===== config.mk =====
export PLATFORM = ihp-sg13g2
export DESIGN_NAME = uart_tx_buffered_flat
export DESIGN_NICKNAME = d
export VERILOG_FILES = /design/src/rtl/uart_tx_buffered_pkg.sv /design/src/rtl/uart_tx_buffered_if.sv /design/src/rtl/uart_tx_fifo.sv /design/src/rtl/uart_tx_buffered.sv /design/src/flat_wrapper.sv
export SDC_FILE = /design/constraint.sdc
export NUM_CORES = 1
export LEC_CHECK = 0
export ABC_AREA = 1
export ABC_CLOCK_PERIOD_IN_PS = 1900
export BUFFER_PORTS_ARGS = -buffer_cell sg13g2_buf_2
export CAP_MARGIN = 20
export CORE_ASPECT_RATIO = 1.2
export CORE_MARGIN = 30
export CORE_UTILIZATION = 60
export CTS_CLUSTER_SIZE = 8
export DETAILED_ROUTE_END_ITERATION = 10
export GPL_TIMING_DRIVEN = 0
export PLACE_DENSITY = 0.78
export SLEW_MARGIN = 20
export SYNTH_ARGS = -nofsm -noshare
export SYNTH_HDL_FRONTEND = slang
export SYNTH_HIERARCHICAL = 1
export SYNTH_SLANG_ARGS = --single-unit

===== constraint.sdc =====
create_clock -name i_Clock -period 1.9 [get_ports i_Clock]
set_input_delay 0.285 -clock i_Clock [delete_from_list [all_inputs] [get_ports i_Clock]]
set_output_delay 0.285 -clock i_Clock [all_outputs]
set_load 0.01 [all_outputs]

===== src/rtl/uart_tx_buffered_pkg.sv =====
// Shared UART definitions: FSM state encodings (common with the receiver) and default bit timing.
package uart_tx_buffered_pkg;

   localparam int UART_CLKS_PER_BIT = 868;

   typedef enum logic [2:0] {
      UART_S_IDLE   = 3'd0,
      UART_S_START  = 3'd1,
      UART_S_DATA   = 3'd2,
      UART_S_PARITY = 3'd3,
      UART_S_STOP   = 3'd4
   } uart_state_e;

   // Even parity: the parity bit makes the total count of ones even.
   function automatic logic even_parity(input logic [7:0] b);
      return ^b;
   endfunction

endpackage


===== src/rtl/uart_tx_buffered_if.sv =====
// Byte write handshake between the shell logic (master) and the buffered UART transmitter (slave).
interface uart_tx_buffered_if;
   logic       i_TX_DV;
   logic [7:0] i_TX_Byte;
   logic       o_TX_Ready;

   modport master (output i_TX_DV, output i_TX_Byte, input o_TX_Ready);
   modport slave  (input i_TX_DV, input i_TX_Byte, output o_TX_Ready);
endinterface


===== src/rtl/uart_tx_fifo.sv =====
// Synchronous byte FIFO with first-word-fall-through read; pushes while full are dropped.
module uart_tx_fifo #(
   parameter  int DEPTH = 16,
   localparam int AW    = $clog2(DEPTH)
) (
   input  logic          i_Clock,
   input  logic          i_Reset,
   input  logic          push,
   input  logic [7:0]    push_data,
   input  logic          pop,
   output logic [7:0]    pop_data,
   output logic          full,
   output logic          empty,
   output logic [AW:0]   count
);

   logic [7:0]    mem [DEPTH];
   logic [AW-1:0] wr_ptr, rd_ptr;
   logic          push_ok, pop_ok;

   assign full     = (count == (AW+1)'(DEPTH));
   assign empty    = (count == '0);
   assign push_ok  = push && !full;
   assign pop_ok   = pop && !empty;
   assign pop_data = mem[rd_ptr];

   always_ff @(posedge i_Clock) begin
      if (push_ok) mem[wr_ptr] <= push_data;
   end

   // Pointers wrap naturally since DEPTH is a power of two.
   always_ff @(posedge i_Clock or posedge i_Reset) begin
      if (i_Reset) begin
         wr_ptr <= '0;
         rd_ptr <= '0;
         count  <= '0;
      end else begin
         if (push_ok) wr_ptr <= wr_ptr + AW'(1);
         if (pop_ok)  rd_ptr <= rd_ptr + AW'(1);
         case ({push_ok, pop_ok})
            2'b10:   count <= count + (AW+1)'(1);
            2'b01:   count <= count - (AW+1)'(1);
            default: count <= count;
         endcase
      end
   end

endmodule


===== src/rtl/uart_tx_buffered.sv =====
// Buffered UART transmitter: FIFO-fed 8N1 serializer, LSB first, back-to-back frames.
// Define UART_TX_PARITY_EN to insert an even-parity bit between data and stop.
module uart_tx_buffered
   import uart_tx_buffered_pkg::*;
#(
   parameter int CLKS_PER_BIT = UART_CLKS_PER_BIT,
   parameter int FIFO_DEPTH   = 16
) (
   input  logic                          i_Clock,
   input  logic                          i_Reset,
   uart_tx_buffered_if.slave             tx_if,
   output logic                          o_TX_Serial,
   output logic                          o_TX_Active,
   output logic                          o_TX_Done,
   output logic [$clog2(FIFO_DEPTH):0]   o_FIFO_Count
);

   localparam int            CW   = $clog2(CLKS_PER_BIT);
   localparam logic [CW-1:0] LAST = CW'(CLKS_PER_BIT - 1);

   uart_state_e   state, state_d;
   logic [CW-1:0] cnt, cnt_d;
   logic [2:0]    idx, idx_d;
   logic [7:0]    shift, shift_d;
   logic          serial_d;
   logic          pop, full, empty, cnt_last;
   logic [7:0]    head;

   uart_tx_fifo #(.DEPTH(FIFO_DEPTH)) u_fifo (
      .i_Clock   (i_Clock),
      .i_Reset   (i_Reset),
      .push      (tx_if.i_TX_DV),
      .push_data (tx_if.i_TX_Byte),
      .pop       (pop),
      .pop_data  (head),
      .full      (full),
      .empty     (empty),
      .count     (o_FIFO_Count)
   );

   assign tx_if.o_TX_Ready = !full;
   assign cnt_last         = (cnt == LAST);
   assign o_TX_Active      = (state != UART_S_IDLE);
   assign o_TX_Done        = (state == UART_S_STOP) && cnt_last;

   always_comb begin
      state_d = state;
      cnt_d   = cnt;
      idx_d   = idx;
      shift_d = shift;
      pop     = 1'b0;
      case (state)
         UART_S_IDLE: begin
            if (!empty) begin
               pop     = 1'b1;
               shift_d = head;
               cnt_d   = '0;
               state_d = UART_S_START;
            end
         end
         UART_S_START: begin
            if (cnt_last) begin
               cnt_d   = '0;
               idx_d   = '0;
               state_d = UART_S_DATA;
            end else cnt_d = cnt + CW'(1);
         end
         UART_S_DATA: begin
            if (cnt_last) begin
               cnt_d = '0;
               if (idx == 3'd7) begin
`ifdef UART_TX_PARITY_EN
                  state_d = UART_S_PARITY;
`else
                  state_d = UART_S_STOP;
`endif
               end else idx_d = idx + 3'd1;
            end else cnt_d = cnt + CW'(1);
         end
`ifdef UART_TX_PARITY_EN
         UART_S_PARITY: begin
            if (cnt_last) begin
               cnt_d   = '0;
               state_d = UART_S_STOP;
            end else cnt_d = cnt + CW'(1);
         end
`endif
         UART_S_STOP: begin
            // Chain straight into the next start bit when more data is queued.
            if (cnt_last) begin
               cnt_d = '0;
               if (!empty) begin
                  pop     = 1'b1;
                  shift_d = head;
                  state_d = UART_S_START;
               end else state_d = UART_S_IDLE;
            end else cnt_d = cnt + CW'(1);
         end
         default: state_d = UART_S_IDLE;
      endcase

      // Line level is decoded from the next state so the output pin is a flop.
      case (state_d)
         UART_S_START:  serial_d = 1'b0;
         UART_S_DATA:   serial_d = shift_d[idx_d];
`ifdef UART_TX_PARITY_EN
         UART_S_PARITY: serial_d = even_parity(shift_d);
`endif
         default:       serial_d = 1'b1;
      endcase
   end

   always_ff @(posedge i_Clock or posedge i_Reset) begin
      if (i_Reset) begin
         state       <= UART_S_IDLE;
         cnt         <= '0;
         idx         <= '0;
         shift       <= '0;
         o_TX_Serial <= 1'b1;
      end else begin
         state       <= state_d;
         cnt         <= cnt_d;
         idx         <= idx_d;
         shift       <= shift_d;
         o_TX_Serial <= serial_d;
      end
   end

endmodule


===== src/flat_wrapper.sv =====
// flat-port wrapper written by rule: the top's interface ports become plain ports
module uart_tx_buffered_flat import uart_tx_buffered_pkg::*;
#(
   parameter int CLKS_PER_BIT = UART_CLKS_PER_BIT,
   parameter int FIFO_DEPTH   = 16
)
  (i_Clock, i_Reset, o_TX_Serial, o_TX_Active, o_TX_Done, o_FIFO_Count, tx_if_i_TX_DV, tx_if_i_TX_Byte, tx_if_o_TX_Ready);
  uart_tx_buffered_if tx_if_i ();
  input  logic i_Clock;
  input  logic i_Reset;
  output logic o_TX_Serial;
  output logic o_TX_Active;
  output logic o_TX_Done;
  output logic [$clog2(FIFO_DEPTH):0] o_FIFO_Count;
  input wire logic [$bits(tx_if_i.i_TX_DV)-1:0] tx_if_i_TX_DV;
  input wire logic [$bits(tx_if_i.i_TX_Byte)-1:0] tx_if_i_TX_Byte;
  output wire logic [$bits(tx_if_i.o_TX_Ready)-1:0] tx_if_o_TX_Ready;
  assign tx_if_i.i_TX_DV = tx_if_i_TX_DV;
  assign tx_if_i.i_TX_Byte = tx_if_i_TX_Byte;
  assign tx_if_o_TX_Ready = tx_if_i.o_TX_Ready;
  uart_tx_buffered #(.CLKS_PER_BIT(CLKS_PER_BIT), .FIFO_DEPTH(FIFO_DEPTH)) u_core (.i_Clock(i_Clock), .i_Reset(i_Reset), .tx_if(tx_if_i), .o_TX_Serial(o_TX_Serial), .o_TX_Active(o_TX_Active), .o_TX_Done(o_TX_Done), .o_FIFO_Count(o_FIFO_Count));
endmodule

==> results of run 1 <==
## report_power, final
group,internal (W),switching [W]
sequential,0.00648,0.000468
clock,0.00251,0.00115
combinational,0.000820,0.00115
total,0.00981,0.00277
## logic make-up (layout without fill, tap and decap cells)
| group | Yosys count | count (layout) | share of synthesized area [%] |
|---|---|---|---|
| compound gates | 216 | 216 | 13.9 |
| xor+xnor | 9 | 9 | 0.889 |
| buf+inv | 122 | 261 | 6.34 |
| flops | 166 | 166 | 55.4 |
| mux | 3 | 3 | 0.371 |
| other cells | 1 | 128 | 0.0494 |
| simple gates | 406 | 406 | 23.1 |
## per-stage QoR
stage | instance area [sq um] | hold WS [ns] | total power [W] | setup slack [ns] | TNS (ns)
finish | 18200 | 0.0976 | 0.0126 | 0.0806 | 0
floorplan | 15600 | 0.266 | 0.00822 | 0.280 | 0
global placement | 15800 | 0.276 | 0.00871 | -0.0606 | -0.0606
global route | 18200 | 0.0650 | 0.0130 | -0.0315 | -0.0613
CTS | 17900 | 0.0848 | 0.0125 | -0.0365 | -0.0365
detailed placement | 16200 | 0.279 | 0.00885 | -0.660 | -3.94
## layout make-up
cell class	instances	area (sq um)
inverters	76	434
plain buffers	45	559
flip-flops and latches	166	8140
clock inverters	6	32.7
fillers	1067	6090
multi-input cells	634	5660
repair buffers	85	898
clock buffers	49	1500
tie cells	128	929
## critical path: cells and delay by family (launching register included)
kind            cells  cell delay [ns]
buf+inv             8             0.60
compound gates      1             0.07
simple gates       12             0.86
flops               1             0.19
## metal layers
layer / track usage [%] / share of wire [%] / up-vias
Metal1: - / - / 3586
Metal2: 25.8 / 51 / 3369
Metal3: 13.0 / 39 / 444
Metal4: 1.06 / 10 / 12
Metal5: 0 / 0.16 / -
## cells in the mapped netlist, types with 4 or more instances
cell type,n
inv_2,4
xnor2_1,8
o21ai_1,146
nand2_1,187
a21oi_1,45
buf_2,7
a221oi_1,7
nand2_2,29
dfrbpq_1,166
buf_1,21
buf_4,15
nand3b_1,5
nand2b_1,49
nor3_1,10
nor2_1,40
nor2b_1,7
a22oi_1,14
nand3_1,64
nor2_2,8
inv_1,71
## final timing paths
path | end | slack (ns) | cells after the start
max | u_core/o_TX_Serial | 0.08 | 21
max in group asynchronous | u_core/cnt[1] | 1.36 | 4
min in group asynchronous | u_core/u_fifo/wr_ptr[0] | 0.33 | 3
min reg2reg | u_core/u_fifo/mem[9][1] | 0.29 | 2
min | u_core/u_fifo/mem[13][4] | 0.1 | 3
max reg2reg | u_core/o_TX_Serial | 0.08 | 21
## repair_timing
action | in CTS | in global routing
pin swaps | 7 | 27
resized for setup | 30 | 44
setup endpoints to repair | 14 | 7
setup buffers | 3 | 8
cloned | 0 | 0
## state kept, by name (all words and copies together), names as in the netlist
register and cells:
u_core/cnt 10, u_core/idx 3, u_core/o_TX_Serial 1, u_core/shift 8
u_core/state 3, u_core/u_fifo/count 5, u_core/u_fifo/mem 128, u_core/u_fifo/rd_ptr 4
u_core/u_fifo/wr_ptr 4
==> reports/metrics.csv, run 1 <==
stage,metric,value,unit
final_layout,Post-Layout Cell Count,1189,
final_layout,P&R area growth vs syn,23.6,%
routing,Metal3 WL,13.3,mm
logic_synthesis,Gate Count Post-Synth,923,
pwr,PD cells,693,mW/mm^2
outcome,violated checks,fanout limit,
final_layout,"commonest non-fill, non-tap cell in the layout",nand2_1,
routing,WL/cell,28.9,um
sta,clock skew,0.0171,ns
routing,Metal4 Wirelength,3.59,mm
routing,vias per inst,6.23,
logic_synthesis,"Primary FF master, synth",dfrbpq_1,
clock_network,clock tree from TritonCTS,built,
routing,router iterations before antenna repair,4,
pwr,Pleak,508,nW
outcome,status,finished with violations,
worst_setup_path,CP endpoint kind,flop,
floorplanning,IO Pins,20,
sta,Final Max Tran Viols,0,
floorplanning,chip width,203,um
final_layout,most frequent cells in the layout,"nand2_1 (182), dfrbpq_1 (163), o21ai_1 (146)",
clock_network,CTS Sinks,166,
floorplanning,die area,0.0469,sq mm
routing,DRC viols,0,
sta,endpoints failing hold,0,
clock_network,root buf cell,buf_8,
sta,Worst Tran Pin Value,0.313,ns
clock_network,CTS Buffer Depth,3,
final_layout,share of layout cells above drive strength 1,15.4,%
final_layout,Layout Utilization,74.9,%
clock_network,CTS clock-pin slew for the worst setup and hold paths,0.03,ns
global_route,GRT overflow,0,
place,hpwl dp,25.4,mm
routing,Metal2 WL,17.4,mm
worst_setup_path,CP required,2.16,ns
min_path,Hold Path Class,in -> reg,
place,placed insts,1124,
global_route,vias in the first global route,7074,
worst_setup_path,kind of critical path,reg -> reg,
clock_network,CTS Hold Buffers Added,0,
clock_network,insertion delay to the later sink of the worst-skew pair,0.38,ns
clock_network,H-tree Lvls,5,
sta,Fmax,550,MHz
sta,"Setup violations, final",0,
pwr,worst vdd ir,15.8,mV
routing,vias after detailed routing,7411,
floorplanning,Starting Density,60.6,%
routing,Routed Antenna Nets,0,
logic_synthesis,mean post-synth cell area,15.9,sq um
logic_synthesis,Post-Syn Area,0.0147,sq mm
worst_setup_path,worst-path cell chain,"buf_8, inv_2, buf_8, nor2_2, buf_8, buf_16, buf_16, buf_16, a21oi_1, nand3_1, nand3_1, nand2_1, inv_1, nand3_1, nand2_2, nand2_1, nand3_1, nand3_1, nand2_1, nand2_1, nand2_1",
place,PortBufs,19,
logic_synthesis,Area contributors post-synth,"dfrbpq_1 (55%), nand2_1 (9.2%), o21ai_1 (9.0%), nand3_1 (4.0%), nand2b_1 (3.0%)",
global_route,global-route wire length before repair,51.4,mm
logic_synthesis,post-synth top area cell,dfrbpq_1,
clock_network,CTS Buf Count,49,
floorplanning,Core ar.,0.0242,sq mm
routing,Post-Route WL,34.3,mm
floorplanning,Tapcells,0,
place,placer's final routability congestion estimate,0.512,
global_route,GRT Util Overall,9.58,%
logic_synthesis,post-synth top area share,55.4,%
floorplanning,Die H,231,um
logic_synthesis,Unique masters post-synth,30,
global_route,largest net degree at the start of global routing,17,
min_path,worst min-delay path startpoint,tx_if_i_TX_Byte[4],
worst_setup_path,Startpoint Class,flop,
final_layout,final net count,1196,
sta,fin crit share,95.8,%
sta,Period minus WS final,1.82,ns
logic_synthesis,"Seq/Total Area, Yosys",55.4,%
flow_run,Max Cap Viol,0,
worst_setup_path,biggest fanout along the worst timing path,8,
routing,Iteration-0 DRC Markers,560,
final_layout,Ant. Diodes,0,
worst_setup_path,worst flop-to-flop path startpoint,u_core/u_fifo/rd_ptr[1],
worst_setup_path,Worst path slowest cell,dfrbpq_2,
worst_setup_path,critical path arrival,2.08,ns
global_route,initial antenna violation count,0,
worst_setup_path,Setup crit start,u_core/u_fifo/rd_ptr[1],
logic_synthesis,#FFs+latches synth,166,
floorplanning,Core Rows,45,
sta,Relative slew margins,87.5,%
sta,max-fanout violation count,1,
worst_setup_path,"slowest stage delay, CP",0.19,ns
logic_synthesis,Ys Warns,5,
Note: power is estimated with default switching activity, not from simulation.
==> inputs of run 2 (changes only) <==
Settings changed: CELL_PAD_IN_SITES_DETAIL_PLACEMENT set to 1, CELL_PAD_IN_SITES_GLOBAL_PLACEMENT set to 1, CORE_UTILIZATION 60 to 50, PLACE_DENSITY 0.78 to 0.8.
==> run 2 against run 1 <==
The run ends with fanout limit, setup timing unresolved. Power is 0.23% higher. Utilization down 11 points. Register-to-register slack got worse by 0.09 ns. Critical path type unchanged. Largest cell class unchanged.
==> reports/metrics.csv, run 2 (synthesis results as in run 1) <==
stage,metric,value,unit
routing,router iterations before antenna repair,4,
worst_setup_path,CP required,2.15,ns
global_route,initial antenna violation count,0,
final_layout,Reg with most FFs,u_core/u_fifo/mem,
worst_setup_path,CP endpoint kind,flop,
sta,max-fanout violation count,1,
routing,vias per inst,6.11,
clock_network,CTS Hold Buffers Added,0,
place,placer's final routability congestion estimate,0.477,
sta,Period minus WS final,1.90,ns
floorplanning,Tapcells,0,
clock_network,CTS Sinks,166,
floorplanning,die area,0.0536,sq mm
min_path,Hold Path Class,in -> reg,
clock_network,CTS Buffer Depth,3,
global_route,GRT overflow,0,
floorplanning,IO Pins,20,
sta,WHS,0.0907,ns
clock_network,CTS clock-pin slew for the worst setup and hold paths,0.03,ns
pwr,Sequential Power Share,55.0,%
place,hpwl dp,28.1,mm
global_route,largest net degree at the start of global routing,17,
sta,fin crit share,100,%
routing,Iteration-0 DRC Markers,519,
floorplanning,Die H,248,um
clock_network,insertion delay to the later sink of the worst-skew pair,0.37,ns
clock_network,root buf cell,buf_8,
sta,"Setup violations, final",1,
floorplanning,Core Rows,49,
floorplanning,Core ar.,0.0289,sq mm
global_route,global-route wire length before repair,56.2,mm
final_layout,Layout Utilization,63.4,%
routing,vias after detailed routing,7354,
clock_network,CTS Buf Count,49,
place,PortBufs,19,
sta,Final Max Tran Viols,0,
pwr,Pleak,654,nW
pwr,Sw Share,22.1,%
global_route,GRT Util Overall,9.35,%
worst_setup_path,critical path arrival,2.16,ns
routing,WL/cell,31.7,um
pwr,net switching power,0.00279,W
floorplanning,chip width,216,um
worst_setup_path,biggest fanout along the worst timing path,8,
sta,clock skew,0.00428,ns
final_layout,P&R area growth vs syn,24.7,%
sta,endpoints failing hold,0,
pwr,PD cells,688,mW/mm^2
sta,Fmax,525,MHz
final_layout,"commonest non-fill, non-tap cell in the layout",nand2_1,
final_layout,largest registers,"u_core/u_fifo/mem: 128 flops, u_core/cnt: 10 flops, u_core/shift: 8 flops",
worst_setup_path,kind of critical path,reg -> reg,
global_route,vias in the first global route,7409,
final_layout,final net count,1210,
sta,Worst Tran Pin Value,0.344,ns
final_layout,Largest register FFs,128,
final_layout,Fill cells,1910,
routing,Post-Route WL,38.2,mm
pwr,worst vdd ir,11.6,mV
routing,Routed Antenna Nets,0,
pwr,clock power share,29.1,%
pwr,cell internal pwr,0.00982,W
routing,DRC viols,0,
final_layout,share of layout cells above drive strength 1,15.8,%
worst_setup_path,Startpoint Class,flop,
final_layout,Ant. Diodes,0,
outcome,violated checks,"fanout limit, setup timing",
floorplanning,Starting Density,50.8,%
sta,Relative slew margins,86.3,%
clock_network,H-tree Lvls,5,
sta,final worst slack,-0.00466,ns
outcome,status,finished with violations,
clock_network,clock tree from TritonCTS,built,
flow_run,Max Cap Viol,0,
pwr,combinational share of power,15.9,%
final_layout,most frequent cells in the layout,"nand2_1 (182), dfrbpq_1 (163), o21ai_1 (146)",
## run 2: through the flow
step	total power, W	instances	worst slack (ns)	TNS, ns	area (sq um)
finish	0.0126	1203	-0.00466	-0.00466	18300
global placement	0.00872	1069	-0.196	-0.254	15800
floorplan	0.00822	1050	0.280	0	15600
CTS	0.0126	1190	0.000239	0	18100
detailed placement	0.00888	1124	-0.745	-4.29	16200
global route	0.0131	1203	-0.132	-0.146	18300
## run 2: worst paths after layout
check / start / to / slack (ns) / cells after the start
hold reg to reg: u_core/u_fifo/mem[11][6] / u_core/u_fifo/mem[11][6] / 0.29 / 2
min in group asynchronous: i_Reset / u_core/u_fifo/rd_ptr[1] / 0.34 / 3
hold / removal: tx_if_i_TX_Byte[7] / u_core/u_fifo/mem[13][7] / 0.09 / 3
setup reg to reg: u_core/u_fifo/rd_ptr[1] / u_core/o_TX_Serial / -0.005 / 22
setup / recovery: u_core/u_fifo/rd_ptr[1] / u_core/o_TX_Serial / -0.005 / 22
max in group asynchronous: i_Reset / u_core/cnt[0] / 1.31 / 4
## run 2: layout make-up
class	count	area, sq um	share of cell area [%]
clock buffers	49	1500	8.21
repair buffers	99	1020	5.55
tie cells	128	929	5.07
inverters	76	437	2.39
clock inverters	6	32.7	0.178
plain buffers	45	575	3.14
flip-flops and latches	166	8140	44.4
multi-input cells	634	5680	31.0
## run 2: what timing repair did
action | CTS | global route
endpoints found under the setup margin | 14 | 6
resized for setup | 56 | 32
setup buffers | 11 | 15
pin swaps | 12 | 11
## run 2: power groups by stage
stage / logic (W) / clock network, W / registers [W]
global route: 0.00224 / 0.00384 / 0.00702
detailed placement: 0.00193 / 0 / 0.00695
floorplan: 0.00139 / 0 / 0.00683
global placement: 0.00180 / 0 / 0.00692
CTS: 0.00196 / 0.00368 / 0.00692
finish: 0.00201 / 0.00367 / 0.00693
## run 2: routing by layer
layer | GRT usage [%] | part of all wire (%) | wire [um]
Metal2 | 25.3 | 55 | 21100
Metal3 | 12.9 | 39 | 14700
Metal4 | 0.722 | 6.2 | 2370
Metal5 | 0 | 0 | 0
## run 2: worst max-delay path, cell delays in order, from the launching register on
cell	delay [ns]
dfrbpq_2	0.20
buf_8	0.09
buf_1	0.07
buf_1	0.08
buf_1	0.07
buf_1	0.07
buf_1	0.08
buf_1	0.09
buf_1	0.08
buf_1	0.06
buf_1	0.06
o21ai_1	0.08
o21ai_1	0.11
o21ai_1	0.09
inv_1	0.05
nand3_1	0.09
nand2_2	0.07
nand2_1	0.06
nand3_1	0.06
nand3_1	0.08
nand2_1	0.05
nand2_1	0.05
nand2_1	0.03
